===== config.mk =====
export PLATFORM = ihp-sg13g2
export DESIGN_NAME = div16x8_stage_flat
export DESIGN_NICKNAME = d
export VERILOG_FILES = /design/src/rtl/div_pkg.sv /design/src/rtl/div16x8_stage_if.sv /design/src/rtl/div16x8_stage_array.sv /design/src/rtl/div16x8_stage.sv /design/src/flat_wrapper.sv
export SDC_FILE = /design/constraint.sdc
export NUM_CORES = 1
export LEC_CHECK = 0
export BUFFER_PORTS_ARGS = -buffer_cell sg13g2_buf_2
export CAP_MARGIN = 30
export CORE_ASPECT_RATIO = 1.5
export CORE_UTILIZATION = 52
export CTS_BUF_LIST = sg13g2_buf_16
export DETAILED_ROUTE_END_ITERATION = 10
export PLACE_DENSITY_LB_ADDON = 0.15
export SYNTH_ARGS = -nofsm -noshare
export SYNTH_HDL_FRONTEND = slang
export SYNTH_SLANG_ARGS = --single-unit

===== constraint.sdc =====
create_clock -name clk -period 19.3 [get_ports clk]
set_input_delay 1.93 -clock clk [delete_from_list [all_inputs] [get_ports clk]]
set_output_delay 1.93 -clock clk [all_outputs]
set_load 0.02 [all_outputs]

===== src/rtl/div_pkg.sv =====
// +----------------------------------------------------------------------------+
// | div_pkg: shared state encoding, saturation constant and result record for   |
// | the 16x8 divide stage.                                                      |
// | Rev 1.0                                                                     |
// +----------------------------------------------------------------------------+
`default_nettype none

package div_pkg;

    localparam int          STATE_W = 2;
    localparam logic [1:0]  ST_IDLE = 2'd0;
    localparam logic [1:0]  ST_EVAL = 2'd1;
    localparam logic [1:0]  ST_DONE = 2'd2;

    localparam logic [7:0]  SAT_VAL = 8'hFF;

    typedef struct packed {
        logic [7:0] quot;
        logic [7:0] rem;
        logic       dbz;
        logic       ovf;
    } result_t;

    // Divide-by-zero keeps the low dividend byte as remainder; overflow saturates both.
    function automatic result_t special_result(input logic [7:0] dividend_lo,
                                               input logic       is_dbz);
        result_t res;
        res.quot = SAT_VAL;
        res.rem  = is_dbz ? dividend_lo : SAT_VAL;
        res.dbz  = is_dbz;
        res.ovf  = ~is_dbz;
        return res;
    endfunction

endpackage

`default_nettype wire


===== src/rtl/div16x8_stage_if.sv =====
// +----------------------------------------------------------------------------+
// | div16x8_stage_if: request/result handshake bundle of the divide stage.      |
// | Rev 1.0                                                                     |
// +----------------------------------------------------------------------------+
`default_nettype none

interface div16x8_stage_if;

    logic        in_valid;
    logic        in_ready;
    logic [15:0] in_dividend;
    logic [7:0]  in_divisor;
    logic        out_valid;
    logic        out_ready;
    logic [7:0]  out_quot;
    logic [7:0]  out_rem;
    logic        out_dbz;
    logic        out_ovf;

    modport master (
        output in_valid, in_dividend, in_divisor, out_ready,
        input  in_ready, out_valid, out_quot, out_rem, out_dbz, out_ovf
    );

    modport slave (
        input  in_valid, in_dividend, in_divisor, out_ready,
        output in_ready, out_valid, out_quot, out_rem, out_dbz, out_ovf
    );

endinterface

`default_nettype wire


===== src/rtl/div16x8_stage_array.sv =====
// +----------------------------------------------------------------------------+
// | array: 16x8 restoring array divider core, one subtract row per quotient bit.|
// | Result is exact only when dividend[15:8] < divisor.                         |
// | Rev 1.0                                                                     |
// +----------------------------------------------------------------------------+
`default_nettype none

module array (
    input  wire logic [15:0] dividend,
    input  wire logic [7:0]  divisor,
    input  wire logic        bin,
    output logic      [7:0]  quot,
    output logic      [7:0]  rem
);

    generate
        for (genvar gi = 0; gi < 8; gi++) begin : g_row
            logic [7:0] w_rem_in;
            logic [7:0] w_rem_out;
            logic [8:0] w_trial;
            logic [7:0] w_sub;
            logic       w_borrow;
            logic       w_q;

            if (gi == 0) begin : g_first
                assign w_rem_in = dividend[15:8];
            end else begin : g_next
                assign w_rem_in = g_row[gi-1].w_rem_out;
            end

            // Partial remainder stays below the divisor, so a non-borrowing difference fits 8 bits.
            assign w_trial   = {w_rem_in, dividend[7-gi]};
            assign w_borrow  = w_trial < ({1'b0, divisor} + {8'd0, bin});
            assign w_sub     = 8'(w_trial - {1'b0, divisor} - {8'd0, bin});
            assign w_q       = ~w_borrow;
            assign w_rem_out = w_borrow ? w_trial[7:0] : w_sub;
        end
    endgenerate

    assign quot = {g_row[0].w_q, g_row[1].w_q, g_row[2].w_q, g_row[3].w_q,
                   g_row[4].w_q, g_row[5].w_q, g_row[6].w_q, g_row[7].w_q};
    assign rem  = g_row[7].w_rem_out;

endmodule

`default_nettype wire


===== src/rtl/div16x8_stage.sv =====
// +----------------------------------------------------------------------------+
// | div16x8_stage: handshaked 16/8 unsigned divide, fixed 2-cycle latency, with |
// | divide-by-zero / overflow flags and a saturating error-event counter.       |
// | Rev 1.0                                                                     |
// +----------------------------------------------------------------------------+
`default_nettype none

module div16x8_stage
    import div_pkg::*;
#(
    parameter int ERR_CNT_W = 8
) (
    input  wire logic                 clk,
    input  wire logic                 rst,
    div16x8_stage_if.slave            bus,
    input  wire logic                 err_clr,
    output logic      [ERR_CNT_W-1:0] err_cnt
);

    localparam logic [ERR_CNT_W-1:0] CNT_MAX = '1;

    logic [STATE_W-1:0]   r_state;
    logic [STATE_W-1:0]   w_next_state;
    logic [15:0]          r_dividend;
    logic [7:0]           r_divisor;
    logic [7:0]           w_core_quot;
    logic [7:0]           w_core_rem;
    logic                 w_dbz;
    logic                 w_ovf;
    logic                 w_err;
    result_t              w_result;
    result_t              r_result;
    logic [ERR_CNT_W-1:0] r_err_cnt;

    // State register
    always_ff @(posedge clk) begin
        if (rst) begin
            r_state <= ST_IDLE;
        end else begin
            r_state <= w_next_state;
        end
    end

    // Next-state logic
    always_comb begin
        w_next_state = r_state;
        case (r_state)
            ST_IDLE: if (bus.in_valid)  w_next_state = ST_EVAL;
            ST_EVAL:                    w_next_state = ST_DONE;
            ST_DONE: if (bus.out_ready) w_next_state = ST_IDLE;
            default:                    w_next_state = ST_IDLE;
        endcase
    end

    // Output logic
    always_comb begin
        bus.in_ready  = (r_state == ST_IDLE) && !rst;
        bus.out_valid = (r_state == ST_DONE);
    end

    always_ff @(posedge clk) begin
        if (rst) begin
            r_dividend <= '0;
            r_divisor  <= '0;
        end else if ((r_state == ST_IDLE) && bus.in_valid) begin
            r_dividend <= bus.in_dividend;
            r_divisor  <= bus.in_divisor;
        end
    end

    array u_array (
        .dividend (r_dividend),
        .divisor  (r_divisor),
        .bin      (1'b0),
        .quot     (w_core_quot),
        .rem      (w_core_rem)
    );

    // The core is only exact when the quotient fits 8 bits; special cases bypass it.
    assign w_dbz = (r_divisor == 8'd0);
    assign w_ovf = !w_dbz && (r_dividend[15:8] >= r_divisor);
    assign w_err = w_dbz || w_ovf;

    always_comb begin
        w_result.quot = w_core_quot;
        w_result.rem  = w_core_rem;
        w_result.dbz  = 1'b0;
        w_result.ovf  = 1'b0;
        if (w_err) begin
            w_result = special_result(r_dividend[7:0], w_dbz);
        end
    end

    always_ff @(posedge clk) begin
        if (rst) begin
            r_result <= '0;
        end else if (r_state == ST_EVAL) begin
            r_result <= w_result;
        end
    end

    assign bus.out_quot = r_result.quot;
    assign bus.out_rem  = r_result.rem;
    assign bus.out_dbz  = r_result.dbz;
    assign bus.out_ovf  = r_result.ovf;

    // A clear coinciding with an error event leaves exactly that one event counted.
    always_ff @(posedge clk) begin
        if (rst) begin
            r_err_cnt <= '0;
        end else if ((r_state == ST_EVAL) && w_err) begin
            if (err_clr) begin
                r_err_cnt <= {{(ERR_CNT_W-1){1'b0}}, 1'b1};
            end else if (r_err_cnt != CNT_MAX) begin
                r_err_cnt <= r_err_cnt + 1'b1;
            end
        end else if (err_clr) begin
            r_err_cnt <= '0;
        end
    end

    assign err_cnt = r_err_cnt;

endmodule

`default_nettype wire

===== src/flat_wrapper.sv =====
// flat-port wrapper written by rule: the top's interface ports become plain ports
module div16x8_stage_flat import div_pkg::*;
#(
    parameter int ERR_CNT_W = 8
)
  (clk, rst, err_clr, err_cnt, bus_in_valid, bus_in_dividend, bus_in_divisor, bus_out_ready, bus_in_ready, bus_out_valid, bus_out_quot, bus_out_rem, bus_out_dbz, bus_out_ovf);
  div16x8_stage_if bus_i ();
  input  wire logic clk;
  input  wire logic rst;
  input  wire logic err_clr;
  output logic      [ERR_CNT_W-1:0] err_cnt;
  input wire logic [$bits(bus_i.in_valid)-1:0] bus_in_valid;
  input wire logic [$bits(bus_i.in_dividend)-1:0] bus_in_dividend;
  input wire logic [$bits(bus_i.in_divisor)-1:0] bus_in_divisor;
  input wire logic [$bits(bus_i.out_ready)-1:0] bus_out_ready;
  output wire logic [$bits(bus_i.in_ready)-1:0] bus_in_ready;
  output wire logic [$bits(bus_i.out_valid)-1:0] bus_out_valid;
  output wire logic [$bits(bus_i.out_quot)-1:0] bus_out_quot;
  output wire logic [$bits(bus_i.out_rem)-1:0] bus_out_rem;
  output wire logic [$bits(bus_i.out_dbz)-1:0] bus_out_dbz;
  output wire logic [$bits(bus_i.out_ovf)-1:0] bus_out_ovf;
  assign bus_i.in_valid = bus_in_valid;
  assign bus_i.in_dividend = bus_in_dividend;
  assign bus_i.in_divisor = bus_in_divisor;
  assign bus_i.out_ready = bus_out_ready;
  assign bus_in_ready = bus_i.in_ready;
  assign bus_out_valid = bus_i.out_valid;
  assign bus_out_quot = bus_i.out_quot;
  assign bus_out_rem = bus_i.out_rem;
  assign bus_out_dbz = bus_i.out_dbz;
  assign bus_out_ovf = bus_i.out_ovf;
  div16x8_stage #(.ERR_CNT_W(ERR_CNT_W)) u_core (.clk(clk), .rst(rst), .bus(bus_i), .err_clr(err_clr), .err_cnt(err_cnt));
endmodule

# Word level (Yosys, flattened, before mapping)
# Cells that the tools add are included.
# word_totals
ff_bits	52
input_bits	29
wordCells	70
out_inout_bits	28
# classes
addsub	9
n_reduce_logical	13
n_eq_ne	5
bitwise	9
mux	17
magnitude_cmp	9
# op_table
op	count
$mux 8	13
$lt 9x8->1	8
$sub 8x8->8	8
$mux 18	1
$not 1->1	9
$add 8x1->8 const B	1
$ge 8x8->1	1
$logic_not 8->1	1
$ne 8x8->1 const B	1
$pmux 2 s3	1
$logic_and 1x1->1	4
$mux 2	2
$ne 2x2->1 const B	2
$reduce_and 2->1	2
$reduce_bool 2->1	2
$eq 2x1->1 const B	1
$eq 2x2->1 const B	1
$logic_not 1->1	2
$logic_not 2->1	1
$logic_or 1x1->1	1

# Logic depth before layout (Yosys ltp)
# Gate-level depths: netlist of the first run.
# depth
ltp_word	17
mapped_depth	64
mapped_depth_nobuf	46

# Modules after synthesis
# Synthesis of the first run repeated with hierarchy kept, for this count alone.
# unflattened
hier_cells	1371
area_unflattened_um2	15748.1
# by_module_without_submodules
mod	area_per_inst_um2	cells_per_inst	seq_area_each_um2	instances
array	11208.5	1090	0.0	1
div16x8_stage	4539.6	281	2547.4	1

# Least setup slack after synthesis of the first run
# No wires, ideal clock.
# synth_timing
kind	register to register
from	register u_core.r_dividend[7]
to	register u_core.r_result, in the netlist u_core.bus.out_rem[7]
setup_slack_ns	11.358
path_stages_with_launch	61
arrival_time_ns	7.815
setup_ns	0.126
required_ns	19.174
period_less_slack_ns	7.942
n_path_buf	14
path_cell_list	dfrbpq_1 buf_4 nor2b_1 a221oi_1 buf_4 o21ai_1 buf_4 nand2b_1 a221oi_1 buf_2 nand3_1 and3_1 a221oi_1 buf_1 mux2_1 nor4_2 or2_1 buf_1 [25 not listed] xnor2_1 a21o_1 buf_4 a221oi_1 or4_1 a21o_1 buf_2 nand2_2 a221oi_1 xnor2_1 a22oi_1 and2_1 a221oi_1 nor4_1 mux2_1 nand2_1 nand3_1 a21oi_1
# synth_via
elab_chain_len	17
elab_cells_between_ends	26
classes_between	add/sub: 8; order compare: 8; mux: 10
# synth_lines
item	line	source
from (decl)	div16x8_stage.sv:24	logic [15:0] r_dividend;
from (signal assigned)	div16x8_stage.sv:66	r_dividend <= bus.in_dividend;
$sub 8x8->8 or $lt 9x8->1 (tied branches)	div16x8_stage_array.sv:34, div16x8_stage_array.sv:33	
$mux 8	div16x8_stage_array.sv:36	assign w_rem_out = w_borrow ? w_trial[7:0] : w_sub;
$sub 8x8->8 or $lt 9x8->1 (tied branches)	div16x8_stage_array.sv:34, div16x8_stage_array.sv:33	
$mux 8	div16x8_stage_array.sv:36	
$sub 8x8->8 or $lt 9x8->1 (tied branches)	div16x8_stage_array.sv:34, div16x8_stage_array.sv:33	
$mux 8	div16x8_stage_array.sv:36	
$sub 8x8->8 or $lt 9x8->1 (tied branches)	div16x8_stage_array.sv:34, div16x8_stage_array.sv:33	
$mux 8	div16x8_stage_array.sv:36	
$sub 8x8->8 or $lt 9x8->1 (tied branches)	div16x8_stage_array.sv:34, div16x8_stage_array.sv:33	
$mux 8	div16x8_stage_array.sv:36	
$sub 8x8->8 or $lt 9x8->1 (tied branches)	div16x8_stage_array.sv:34, div16x8_stage_array.sv:33	
$mux 8	div16x8_stage_array.sv:36	
$sub 8x8->8 or $lt 9x8->1 (tied branches)	div16x8_stage_array.sv:34, div16x8_stage_array.sv:33	
$mux 8	div16x8_stage_array.sv:36	
$sub 8x8->8 or $lt 9x8->1 (tied branches)	div16x8_stage_array.sv:34, div16x8_stage_array.sv:33	
$mux 8	div16x8_stage_array.sv:36	
$mux 18 *	div16x8_stage.sv:89	if (w_err) begin
to (signal assigned)	div16x8_stage.sv:98	r_result <= w_result;
to (decl)	div16x8_stage.sv:32	result_t r_result;
# Every way passes the cells marked *; elsewhere a longest branch is shown, timed or not.
# A chain may end at the register's enable or synchronous reset.

# Worst setup path in the final report of the first run
# layout_timing
from	register u_core.r_divisor[7]
to	register u_core.r_result, in the netlist u_core.bus.out_rem[1]
# layout_via
elab_chain_len	17
elab_cells_between_ends	31
classes_between	add/sub: 8; order compare: 9; mux: 10; reduce/logical: 4
# layout_lines
item	line	source
from (decl)	div16x8_stage.sv:25	logic [7:0] r_divisor;
from (signal assigned)	div16x8_stage.sv:67	r_divisor <= bus.in_divisor;
$sub 8x8->8 or $lt 9x8->1 (tied branches)	div16x8_stage_array.sv:34, div16x8_stage_array.sv:33	
$mux 8	div16x8_stage_array.sv:36	
$lt 9x8->1 or $sub 8x8->8 (tied branches)	div16x8_stage_array.sv:33, div16x8_stage_array.sv:34	
$mux 8	div16x8_stage_array.sv:36	
$sub 8x8->8 or $lt 9x8->1 (tied branches)	div16x8_stage_array.sv:34, div16x8_stage_array.sv:33	
$mux 8	div16x8_stage_array.sv:36	
$sub 8x8->8 or $lt 9x8->1 (tied branches)	div16x8_stage_array.sv:34, div16x8_stage_array.sv:33	
$mux 8	div16x8_stage_array.sv:36	
$sub 8x8->8 or $lt 9x8->1 (tied branches)	div16x8_stage_array.sv:34, div16x8_stage_array.sv:33	
$mux 8	div16x8_stage_array.sv:36	
$sub 8x8->8 or $lt 9x8->1 (tied branches)	div16x8_stage_array.sv:34, div16x8_stage_array.sv:33	
$mux 8	div16x8_stage_array.sv:36	
$sub 8x8->8 or $lt 9x8->1 (tied branches)	div16x8_stage_array.sv:34, div16x8_stage_array.sv:33	
$mux 8	div16x8_stage_array.sv:36	
$lt 9x8->1 or $sub 8x8->8 (tied branches)	div16x8_stage_array.sv:33, div16x8_stage_array.sv:34	
$mux 8	div16x8_stage_array.sv:36	
$mux 18 *	div16x8_stage.sv:89	
# Marked as above.

==> metrics.md, run 1 <==
| Metric | Value |
|---|---|
| Setup_tns | 0 ps |
| Layout cell share with drive strength beyond 1 | 6.203% |
| H-Tree Depth | 3 |
| Crit path DAT | 10,690 ps |
| Final slew viol count | 0 |
| Pin count of the biggest net entering global routing | 9 |
| Crit-path leading delay family | compound AO/OA/AOI/OAI gates |
| Avg Cell Area, Syn | 11.41 um^2 |
| Fill count | 1,858 |
| Clock Sinks | 52 |
| Yosys top cell by area | dfrbpq_1 |
| Final HPWL from detailed placement | 32,250 um |
| Tightest Hold Check Type | flop to flop |
| CTS clk-pin slew, worst paths | 20 ps |
| Die area | 44,060 um^2 |
| Worst Setup SP | u_core.r_divisor[7]$_SDFFE_PP0P_ |
| Clock tree buffer depth | 2 |
| WL/cell | 26.73 um |
| Worst Setup End Kind | flop |
| Final ANT Viol Nets | 0 |
| Top-Level Pins | 57 |
| Final WL | 39,220 um |
| Post-cts sizing count | 0 |
| Slowest-stage cell, CP | a221oi_1 |
| Synth Cell Area | 15,800 um^2 |
| Simple-gate share of the synthesized area | 39.15% |
| RePlAce Congestion | 0.5643 |
| RSZ-0062 raised after global routing | no |
| Top FF cell, synth | dfrbpq_1 |
| WP buf/inv | 3 |
| CP Class | flop to flop |
| Reg-to-reg critical path startpoint | u_core.r_divisor[7]$_SDFFE_PP0P_ |
| Setup Fix Bufs, Post-CTS | 0 |
| Layout Skew | 2.483 ps |
| Worst setup path end | u_core.bus.out_rem[1]$_SDFFE_PP0P_ |
| Root buf cell | buf_16 |
| Shortest period the worst path allows | 10,670 ps |
| Actual slew at the worst max-slew pin | 612.4 ps |
| CTS Hold Bufs | 0 |
| Startpoint Class | flop |
| R2R Path End | u_core.bus.out_rem[1]$_SDFFE_PP0P_ |
| Most frequent CP cell | a221oi_1 |
| Synth cell types | 39 |
| Compound-cell area share of the yosys netlist | 23.76% |
| Worst R2R Path Depth | 49 |
| Chip Width | 177.3 um |
| #FFs+latches synth | 52 |
| Max-fanout violation count | 0 |
| Drt first pass iters | 5 |
| Total of warnings raised by yosys | 1 |
| Xor-xnor portion of the synthesized cell area | 7.718% |
| Worst-skew pair later-pin latency | 160 ps |
| CTS tree | built |
| Worst path depth | 49 |
| Vias | 10,336 |
| Fmax | 93.76 MHz |
| Crit-path max cell delay | 540 ps |
| Synth top area cells | dfrbpq_1 16%, nand2_1 8.2%, a21oi_1 6.5%, xnor2_1 6.5%, nor2_1 6.0% |
| Cell row count | 56 |
| Register area share after synthesis | 16.13% |
| Num CTS Buffers | 9 |
| Post-synthesis mux area share | 3.917% |
| Slew margin rel. | 75.58% |
| Top-area cell type share of the netlist area | 16.13% |
| PortBufs | 56 |
| Residual DRC | 0 |
| Setup slack, reg-to-reg | 8630 ps |
| Grt ovf | 0 |
| First-pass GRT wire length | 62,040 um |
| P&R area growth vs syn | 5.053% |
| Status | completed |
| GRT Overall Usage | 11.87% |
| Initial antenna violation count | 0 |
| Starting Density | 52.71% |
| Req. time, crit path | 19,330 ps |
| Metal4 routed WL | 4093 um |
| Final Net Count | 1,494 |
| Via/cell ratio | 7.046 |
| Cells after Synth | 1,385 |
| Antenna cells | 0 |
| Core ar. | 29,970 um^2 |
| Vias in the first global route | 9,584 |
| Highest Signal Layer | Metal5 |
| Final setup viols | 0 |
| Initial DRC count | 929 |
| Routed length on Metal3 | 15,220 um |
| Final hold viol count | 0 |
| CP max FO | 8 |
| WL Metal2 | 19,900 um |
| Tcrit/Tclk final | 55.26% |
| Max_cap viols | 0 |
| Main combinational cell family by area after synthesis | simple AND/OR/NAND/NOR gates |
| TAP cells | 0 |
| Die height | 248.5 um |
-- synth_stat cells (2+ instances only) --
| master | count |
|---|---|
| a21o_1 | 42 |
| a21oi_1 | 114 |
| a21oi_2 | 8 |
| a221oi_1 | 62 |
| a22oi_1 | 25 |
| and2_1 | 47 |
| and3_1 | 20 |
| and4_1 | 10 |
| buf_1 | 84 |
| buf_2 | 30 |
| buf_4 | 18 |
| buf_8 | 3 |
| dfrbpq_1 | 52 |
| inv_1 | 45 |
| mux2_1 | 32 |
| nand2_1 | 179 |
| nand2_2 | 2 |
| nand2b_1 | 30 |
| nand3_1 | 64 |
| nand3b_1 | 10 |
| nand4_1 | 27 |
| nor2_1 | 130 |
| nor2_2 | 2 |
| nor2b_1 | 18 |
| nor3_1 | 57 |
| nor3_2 | 2 |
| nor4_1 | 30 |
| nor4_2 | 9 |
| o21ai_1 | 99 |
| or2_1 | 17 |
| or3_1 | 13 |
| or4_1 | 15 |
| xnor2_1 | 71 |
| xor2_1 | 13 |
-- cell type report --
type,instances,area (um^2),area share [%]
clock buffer,9,408.2,2.460
clock inverter,4,21.77,0.1312
inverter,46,252.2,1.520
multi-input combinational,1151,11780,70.96
sequential,52,2547,15.35
tie,52,377.4,2.274
timing repair buffer,153,1212,7.303
-- flip-flops by register name (all words and copies together), names as in the netlist --
register,flops
u_core.r_dividend,16
u_core.bus.out_quot,8
u_core.bus.out_rem,8
u_core.err_cnt,8
u_core.r_divisor,8
u_core.r_state,2
u_core.bus.out_dbz,1
u_core.bus.out_ovf,1
-- cell usage in the layout (no fill, tap or decap), types with 20 or more instances in the layout --
master,instances
nand2_1,179
nor2_1,130
a21oi_1,114
o21ai_1,99
buf_1,97
xnor2_1,71
nand3_1,64
a221oi_1,62
nor3_1,57
buf_2,56
dfrbpq_1,52
tiehi,52
inv_1,49
and2_1,47
a21o_1,42
mux2_1,32
nand2b_1,30
nor4_1,30
nand4_1,27
a22oi_1,25
and3_1,20
-- cells by family after synthesis --
logic type / after synthesis
simple gates: 684
compound gates: 350
buf+inv: 181
xor+xnor: 84
flops: 52
mux: 33
other cells: 1
-- how the worst min path moves through the flow --
stage	slack, ps	cells past startpoint	start	end
after floorplan	300	2	u_core.r_dividend[14]$_SDFFE_PP0P_	u_core.r_dividend[14]$_SDFFE_PP0P_
after global placement	290	2	u_core.r_dividend[15]$_SDFFE_PP0P_	u_core.r_dividend[15]$_SDFFE_PP0P_
after detailed placement	290	2	u_core.bus.out_rem[4]$_SDFFE_PP0P_	u_core.bus.out_rem[4]$_SDFFE_PP0P_
after CTS	300	2	u_core.r_dividend[15]$_SDFFE_PP0P_	u_core.r_dividend[15]$_SDFFE_PP0P_
after global routing	320	2	u_core.bus.out_ovf$_SDFFE_PP0P_	u_core.bus.out_ovf$_SDFFE_PP0P_
final	290	2	u_core.r_dividend[15]$_SDFFE_PP0P_	u_core.r_dividend[15]$_SDFFE_PP0P_
-- metal layers --
| metal | vias up | GRT usage (%) |
|---|---|---|
| Metal1 | 5042 | - |
| Metal3 | 549 | 15.90 |
| Metal4 | 6 | 1.253 |
| Metal2 | 4739 | 32.13 |
| Metal5 | - | 0 |
-- metrics by stage --
stage / util [%] / cell area [um^2] / std cells / hold WS (ps) / setup slack, ps
after floorplan: - / 16170 / 1436 / 303.6 / 11360
after global placement: 53.93 / 16170 / 1454 / 288.2 / 9138
after detailed placement: 53.93 / 16170 / 1454 / 289.0 / 8981
after CTS: 55.37 / 16600 / 1467 / 296.8 / 8927
after global routing: 55.37 / 16600 / 1467 / 315.1 / 7751
final: 55.37 / 16600 / 1467 / 294.0 / 8634
-- worst register-to-register path, delay by kind of cell, from the launching register on --
kind	cells	stage delay (ps)
compound gates	27	6080
buf+inv	3	680
mux	1	290
xor+xnor	2	600
flops	1	200
simple gates	16	2720
Power of run 1 is left out: the tool's default activity adds up to more than one toggle a clock period on the data nets, which glitch-free logic cannot reach.
==> run 2: changes to the inputs <==
clock period = 9.8 ns   (was 19.3 ns; I/O delays follow)
==> metrics.md, run 2 (synthesis gave the netlist of run 1 again) <==
| Metric | Value |
|---|---|
| Final HPWL from detailed placement | 32,170 um (was 32,250 um) |
| Chip Width | 177.3 um (unchanged) |
| Area of the multi-input gates | 11,800 um^2 (was 11,780 um^2) |
| Worst R2R Path Depth | 54 (was 49) |
| Hold Startpoint | u_core.bus.out_rem[3]$_SDFFE_PP0P_ (was u_core.r_dividend[15]$_SDFFE_PP0P_) |
| GRT Overall Usage | 11.81% (was 11.87%) |
| Final hold viol count | 0 (unchanged) |
| H-Tree Depth | 3 (unchanged) |
| Final ANT Viol Nets | 0 (unchanged) |
| Worst-skew pair later-pin latency | 160 ps (about the same) |
| CP Class | flop to flop (unchanged) |
| Max-fanout violation count | 0 (unchanged) |
| Slew margin rel. | 84.90% (was 75.58%) |
| Root buf cell | buf_16 (unchanged) |
| Startpoint Class | flop (unchanged) |
| Reg area | 2547 um^2 (unchanged) |
| Initial DRC count | 933 (was 929) |
| CTS Hold Bufs | 0 (unchanged) |
| Top-Level Pins | 57 (unchanged) |
| Req. time, crit path | 9840 ps (was 19,330 ps) |
| First-pass GRT wire length | 61,520 um (was 62,040 um) |
| Via/cell ratio | 6.917 (was 7.046) |
| Most frequent cells in the layout | 178 x nand2_1, 144 x buf_1, 130 x nor2_1, 114 x a21oi_1, 99 x o21ai_1 (was 179 x nand2_1, 130 x nor2_1, 114 x a21oi_1, 99 x o21ai_1, 97 x buf_1) |
| Hold path depth | 2 (unchanged) |
| WL/cell | 25.65 um (was 26.73 um) |
| Core ar. | 29,970 um^2 (unchanged) |
| Die area | 44,060 um^2 (unchanged) |
| Tcrit/Tclk final | 92.94% (was 55.26%) |
| Tightest Hold Check Type | flop to flop (unchanged) |
| Initial antenna violation count | 0 (unchanged) |
| Reg-to-reg critical path startpoint | u_core.r_dividend[7]$_SDFFE_PP0P_ (was u_core.r_divisor[7]$_SDFFE_PP0P_) |
| Clock tree buffer depth | 2 (unchanged) |
| Shortest period the worst path allows | 9108 ps (was 10,670 ps) |
| Max FFs per register | 16 (unchanged) |
| Fill count | 1,817 (was 1,858) |
| Clock Sinks | 52 (unchanged) |
| PortBufs | 56 (unchanged) |
| Most frequent CP cell | a221oi_1 (unchanged) |
| Cell row count | 56 (unchanged) |
| Most common cell after layout, fill and taps aside | nand2_1 (unchanged) |
| Biggest register | u_core.r_dividend (unchanged) |
| Residual DRC | 0 (unchanged) |
| Setup slack, reg-to-reg | 690 ps (was 8630 ps) |
| CTS tree | built (unchanged) |
| Grt ovf | 0 (unchanged) |
| Layout cell share with drive strength beyond 1 | 7.371% (was 6.203%) |
| WHS Endpoint | u_core.bus.out_rem[3]$_SDFFE_PP0P_ (was u_core.r_dividend[15]$_SDFFE_PP0P_) |
| Final slew viol count | 0 (unchanged) |
| Pin count of the biggest net entering global routing | 9 (unchanged) |
| Actual slew at the worst max-slew pin | 378.7 ps (was 612.4 ps) |
| Drt first pass iters | 5 (unchanged) |
| Max_cap viols | 0 (unchanged) |
| Vias in the first global route | 9,599 (was 9,584) |
| TAP cells | 0 (unchanged) |
| Fmax | 109.8 MHz (was 93.76 MHz) |
| Starting Density | 52.71% (unchanged) |
| RePlAce Congestion | 0.5587 (was 0.5643) |
| P&R area growth vs syn | 8.533% (was 5.053%) |
| R2R Path End | u_core.bus.out_rem[7]$_SDFFE_PP0P_ (was u_core.bus.out_rem[1]$_SDFFE_PP0P_) |
| Final WL | 39,330 um (was 39,220 um) |
| Antenna cells | 0 (unchanged) |
| Final setup viols | 0 (unchanged) |
| Worst Setup End Kind | flop (unchanged) |
| Hold slack | 295.5 ps (was 294.0 ps) |
| Crit-path max cell delay | 320 ps (was 540 ps) |
| Layout Skew | 1.738 ps (was 2.483 ps) |
| CTS clk-pin slew, worst paths | 20 ps (about the same) |
| Crit path DAT | 9140 ps (was 10,690 ps) |
| Status | completed (unchanged) |
| Vias | 10,604 (was 10,336) |
| CP max FO | 8 (unchanged) |
| Final Net Count | 1,560 (was 1,494) |
| Slowest-stage cell, CP | nor4_2 (was a221oi_1) |
| Num CTS Buffers | 9 (unchanged) |
| Die height | 248.5 um (unchanged) |
## run 2: worst max-delay path: cells and delay by family (launching register included)
family / cells / cell delay [ps]
AO/OA/AOI/OAI: 22 / 3520
XOR/XNOR: 1 / 140
buffers and inverters: 8 / 1250
flip-flops: 1 / 280
multiplexers: 2 / 440
AND/OR/NAND/NOR: 21 / 3360
## run 2: final cells by class
type	count	share of cell area, %
sequential	52	14.86
clock inverter	4	0.1270
clock buffer	9	2.381
multi-input combinational	1151	68.80
tie	52	2.201
inverter	46	1.471
timing repair buffer	219	10.16
## run 2: what timing repair did
action | CTS | global route
setup buffers | 0 | 54
endpoints found under the hold margin | 0 | 0
setup endpoints to repair | 0 | 9
resized for setup | 0 | 5
## run 2: how the worst max path moves through the flow
| stage | start | end | slack [ps] |
|---|---|---|---|
| finish | u_core.r_dividend[7]$_SDFFE_PP0P_ | u_core.bus.out_rem[7]$_SDFFE_PP0P_ | 690 |
| global route | u_core.r_divisor[7]$_SDFFE_PP0P_ | u_core.bus.out_rem[7]$_SDFFE_PP0P_ | -70 |
| CTS | u_core.r_dividend[7]$_SDFFE_PP0P_ | u_core.bus.out_rem[1]$_SDFFE_PP0P_ | 5 |
| detailed placement | u_core.r_dividend[7]$_SDFFE_PP0P_ | u_core.bus.out_rem[1]$_SDFFE_PP0P_ | 60 |
| global placement | u_core.r_dividend[7]$_SDFFE_PP0P_ | u_core.bus.out_rem[7]$_SDFFE_PP0P_ | 270 |
| floorplan | u_core.r_dividend[7]$_SDFFE_PP0P_ | u_core.bus.out_rem[7]$_SDFFE_PP0P_ | 1860 |
## run 2: metrics by stage
stage | TNS, ps | util, % | instance area, um^2 | worst slack (ps) | cells
5_1_grt | -289.4 | 57.20 | 17150 | -74.32 | 1533
6_report | 0 | 57.20 | 17150 | 692.2 | 1533
3_3_place_gp | 0 | 54.23 | 16250 | 268.6 | 1466
3_5_place_dp | 0 | 54.23 | 16250 | 60.76 | 1466
2_1_floorplan | 0 | - | 16170 | 1858 | 1436
4_1_cts | 0 | 55.66 | 16680 | 5.415 | 1479
## run 2: routing by layer
layer	GRT usage, %	part of all wire, %	up-vias	routed length, um
Metal1	-	-	5171	-
Metal3	15.70	38	553	15070
Metal5	0	0.058	-	23
Metal2	32.23	51	4876	19870
Metal4	1.142	11	4	4367
Power of run 2 is left out for the same reason.
==> run 3: changes to the inputs <==
CORE_UTILIZATION = 56   (was 52)
==> metrics.md, run 3 (synthesis gave the netlist of run 1 again) <==
| Metric | Value |
|---|---|
| Reg area | 2547 um^2 (unchanged) |
| Most frequent CP cell | a221oi_1 (unchanged) |
| PortBufs | 56 (unchanged) |
| Vias | 10,772 (was 10,604) |
| Fill count | 1,664 (was 1,817) |
| CP Class | flop to flop (unchanged) |
| H-Tree Depth | 3 (unchanged) |
| Slew margin rel. | 85.24% (was 84.90%) |
| Cell row count | 54 (was 56) |
| Hold slack | 299.7 ps (was 295.5 ps) |
| Hold path depth | 2 (unchanged) |
| Most frequent cells in the layout | 176 x nand2_1, 154 x buf_1, 130 x nor2_1, 114 x a21oi_1, 99 x o21ai_1 (was 178 x nand2_1, 144 x buf_1, 130 x nor2_1, 114 x a21oi_1, 99 x o21ai_1) |
| Grt ovf | 0 (unchanged) |
| Reg-to-reg critical path startpoint | u_core.r_divisor[0]$_SDFFE_PP0P_ (was u_core.r_dividend[7]$_SDFFE_PP0P_) |
| Biggest register | u_core.r_dividend (unchanged) |
| Starting Density | 56.58% (was 52.71%) |
| Final Net Count | 1,564 (was 1,560) |
| Actual slew at the worst max-slew pin | 370.1 ps (was 378.7 ps) |
| Top-Level Pins | 57 (unchanged) |
| Setup slack, reg-to-reg | 450 ps (was 690 ps) |
| Post-route cell area | 17,180 um^2 (was 17,150 um^2) |
| Crit path DAT | 9390 ps (was 9140 ps) |
| Final setup viols | 0 (unchanged) |
| Area of the multi-input gates | 11,800 um^2 (about the same) |
| DP Worst Slack | -84.06 ps (was 60.76 ps) |
| Vias in the first global route | 9,565 (was 9,599) |
| Most common cell after layout, fill and taps aside | nand2_1 (unchanged) |
| CTS clk-pin slew, worst paths | 20 ps (about the same) |
| Status | completed (unchanged) |
| Worst-skew pair later-pin latency | 160 ps (about the same) |
| RePlAce Congestion | 0.5334 (was 0.5587) |
| Initial antenna violation count | 0 (unchanged) |
| Hold Startpoint | u_core.bus.out_rem[0]$_SDFFE_PP0P_ (was u_core.bus.out_rem[3]$_SDFFE_PP0P_) |
| Die area | 41,440 um^2 (was 44,060 um^2) |
| Final slew viol count | 0 (unchanged) |
| Final WL | 39,330 um (about the same) |
| Layout cell share with drive strength beyond 1 | 7.222% (was 7.371%) |
| Root buf cell | buf_16 (unchanged) |
| TAP cells | 0 (unchanged) |
| Tightest Hold Check Type | flop to flop (unchanged) |
| Max_cap viols | 0 (unchanged) |
| P&R area growth vs syn | 8.717% (was 8.533%) |
| Max-fanout violation count | 0 (unchanged) |
| Worst R2R Path Depth | 56 (was 54) |
| Chip Width | 172.1 um (was 177.3 um) |
| Initial DRC count | 1,028 (was 933) |
| Startpoint Class | flop (unchanged) |
| Core ar. | 27,920 um^2 (was 29,970 um^2) |
| Fmax | 107.0 MHz (was 109.8 MHz) |
| WL/cell | 25.59 um (was 25.65 um) |
| Final HPWL from detailed placement | 31,500 um (was 32,170 um) |
| Drt first pass iters | 4 (was 5) |
| Die height | 240.7 um (was 248.5 um) |
| Num CTS Buffers | 9 (unchanged) |
| CTS Hold Bufs | 0 (unchanged) |
| Final hold viol count | 0 (unchanged) |
| Max FFs per register | 16 (unchanged) |
| Req. time, crit path | 9840 ps (about the same) |
| GRT Overall Usage | 12.37% (was 11.81%) |
| CTS tree | built (unchanged) |
| Shortest period the worst path allows | 9348 ps (was 9108 ps) |
| First-pass GRT wire length | 61,030 um (was 61,520 um) |
| Slowest-stage cell, CP | a221oi_1 (was nor4_2) |
| Final ANT Viol Nets | 0 (unchanged) |
| Worst Setup End Kind | flop (unchanged) |
| Crit-path max cell delay | 270 ps (was 320 ps) |
| WHS Endpoint | u_core.bus.out_rem[0]$_SDFFE_PP0P_ (was u_core.bus.out_rem[3]$_SDFFE_PP0P_) |
| DP Area | 16,230 um^2 (was 16,250 um^2) |
| Via/cell ratio | 7.008 (was 6.917) |
| Final worst slack | 451.6 ps (was 692.2 ps) |
| Residual DRC | 0 (unchanged) |
| Antenna cells | 0 (unchanged) |
| CP max FO | 8 (unchanged) |
| Clock tree buffer depth | 2 (unchanged) |
| Tcrit/Tclk final | 95.39% (was 92.94%) |
| Layout Skew | 4.255 ps (was 1.738 ps) |
| Clock Sinks | 52 (unchanged) |
| R2R Path End | u_core.bus.out_rem[1]$_SDFFE_PP0P_ (was u_core.bus.out_rem[7]$_SDFFE_PP0P_) |
| Pin count of the biggest net entering global routing | 9 (unchanged) |
-- run 3: layout make-up --
cell class                      count  share of cell area, %
Clock buffer                        9                  2.377
Sequential cell                    52                  14.83
Multi-Input combinational cell   1151                  68.73
Inverter                           46                  1.468
Tie cell                           52                  2.197
Timing Repair Buffer              223                  10.27
Clock inverter                      4                 0.1268
-- run 3: timing repair --
| item | CTS | global route |
|---|---|---|
| gates resized for setup | 0 | 9 |
| setup endpoints to repair | 8 | 9 |
| pin swaps | 2 | 28 |
| setup buffers | 2 | 59 |
-- run 3: how the worst max path moves through the flow --
stage | slack [ps] | cells after the start | end | start
4_1_cts | 50 | 51 | u_core.bus.out_rem[1]$_SDFFE_PP0P_ | u_core.r_divisor[0]$_SDFFE_PP0P_
3_5_place_dp | -80 | 48 | u_core.bus.out_rem[1]$_SDFFE_PP0P_ | u_core.r_divisor[0]$_SDFFE_PP0P_
5_1_grt | -130 | 56 | u_core.bus.out_rem[1]$_SDFFE_PP0P_ | u_core.r_dividend[13]$_SDFFE_PP0P_
2_1_floorplan | 1860 | 60 | u_core.bus.out_rem[7]$_SDFFE_PP0P_ | u_core.r_dividend[7]$_SDFFE_PP0P_
3_3_place_gp | 220 | 49 | u_core.bus.out_rem[7]$_SDFFE_PP0P_ | u_core.r_divisor[0]$_SDFFE_PP0P_
6_report | 450 | 56 | u_core.bus.out_rem[1]$_SDFFE_PP0P_ | u_core.r_divisor[0]$_SDFFE_PP0P_
-- run 3: critical path: cells and delay by family, from the launching register on --
| family | cells | cell delay (ps) |
|---|---|---|
| muxes | 1 | 180 |
| DFF | 1 | 250 |
| xor gates and xnor gates | 2 | 440 |
| AOI/OAI and AO/OA | 26 | 4610 |
| buffers and inverters | 10 | 1460 |
| and+or+nand+nor | 17 | 2290 |
-- run 3: per-stage QoR --
step                      std cells  util, %  TNS (ps)
after floorplan                1436        -         0
after global placement         1463    58.13         0
after detailed placement       1463    58.13    -96.00
after CTS                      1478    59.73         0
after global routing           1537    61.51    -524.3
final                          1537    61.51         0
-- run 3: per-layer routing --
layer   GRT usage [%]  wire length (um)  up-vias
Metal5              0                31        -
Metal4         0.4565              4034        6
Metal3          17.07             15490      616
Metal2          33.47             19770     4964
Metal1              -                 -     5186
Power of run 3 is left out for the same reason.
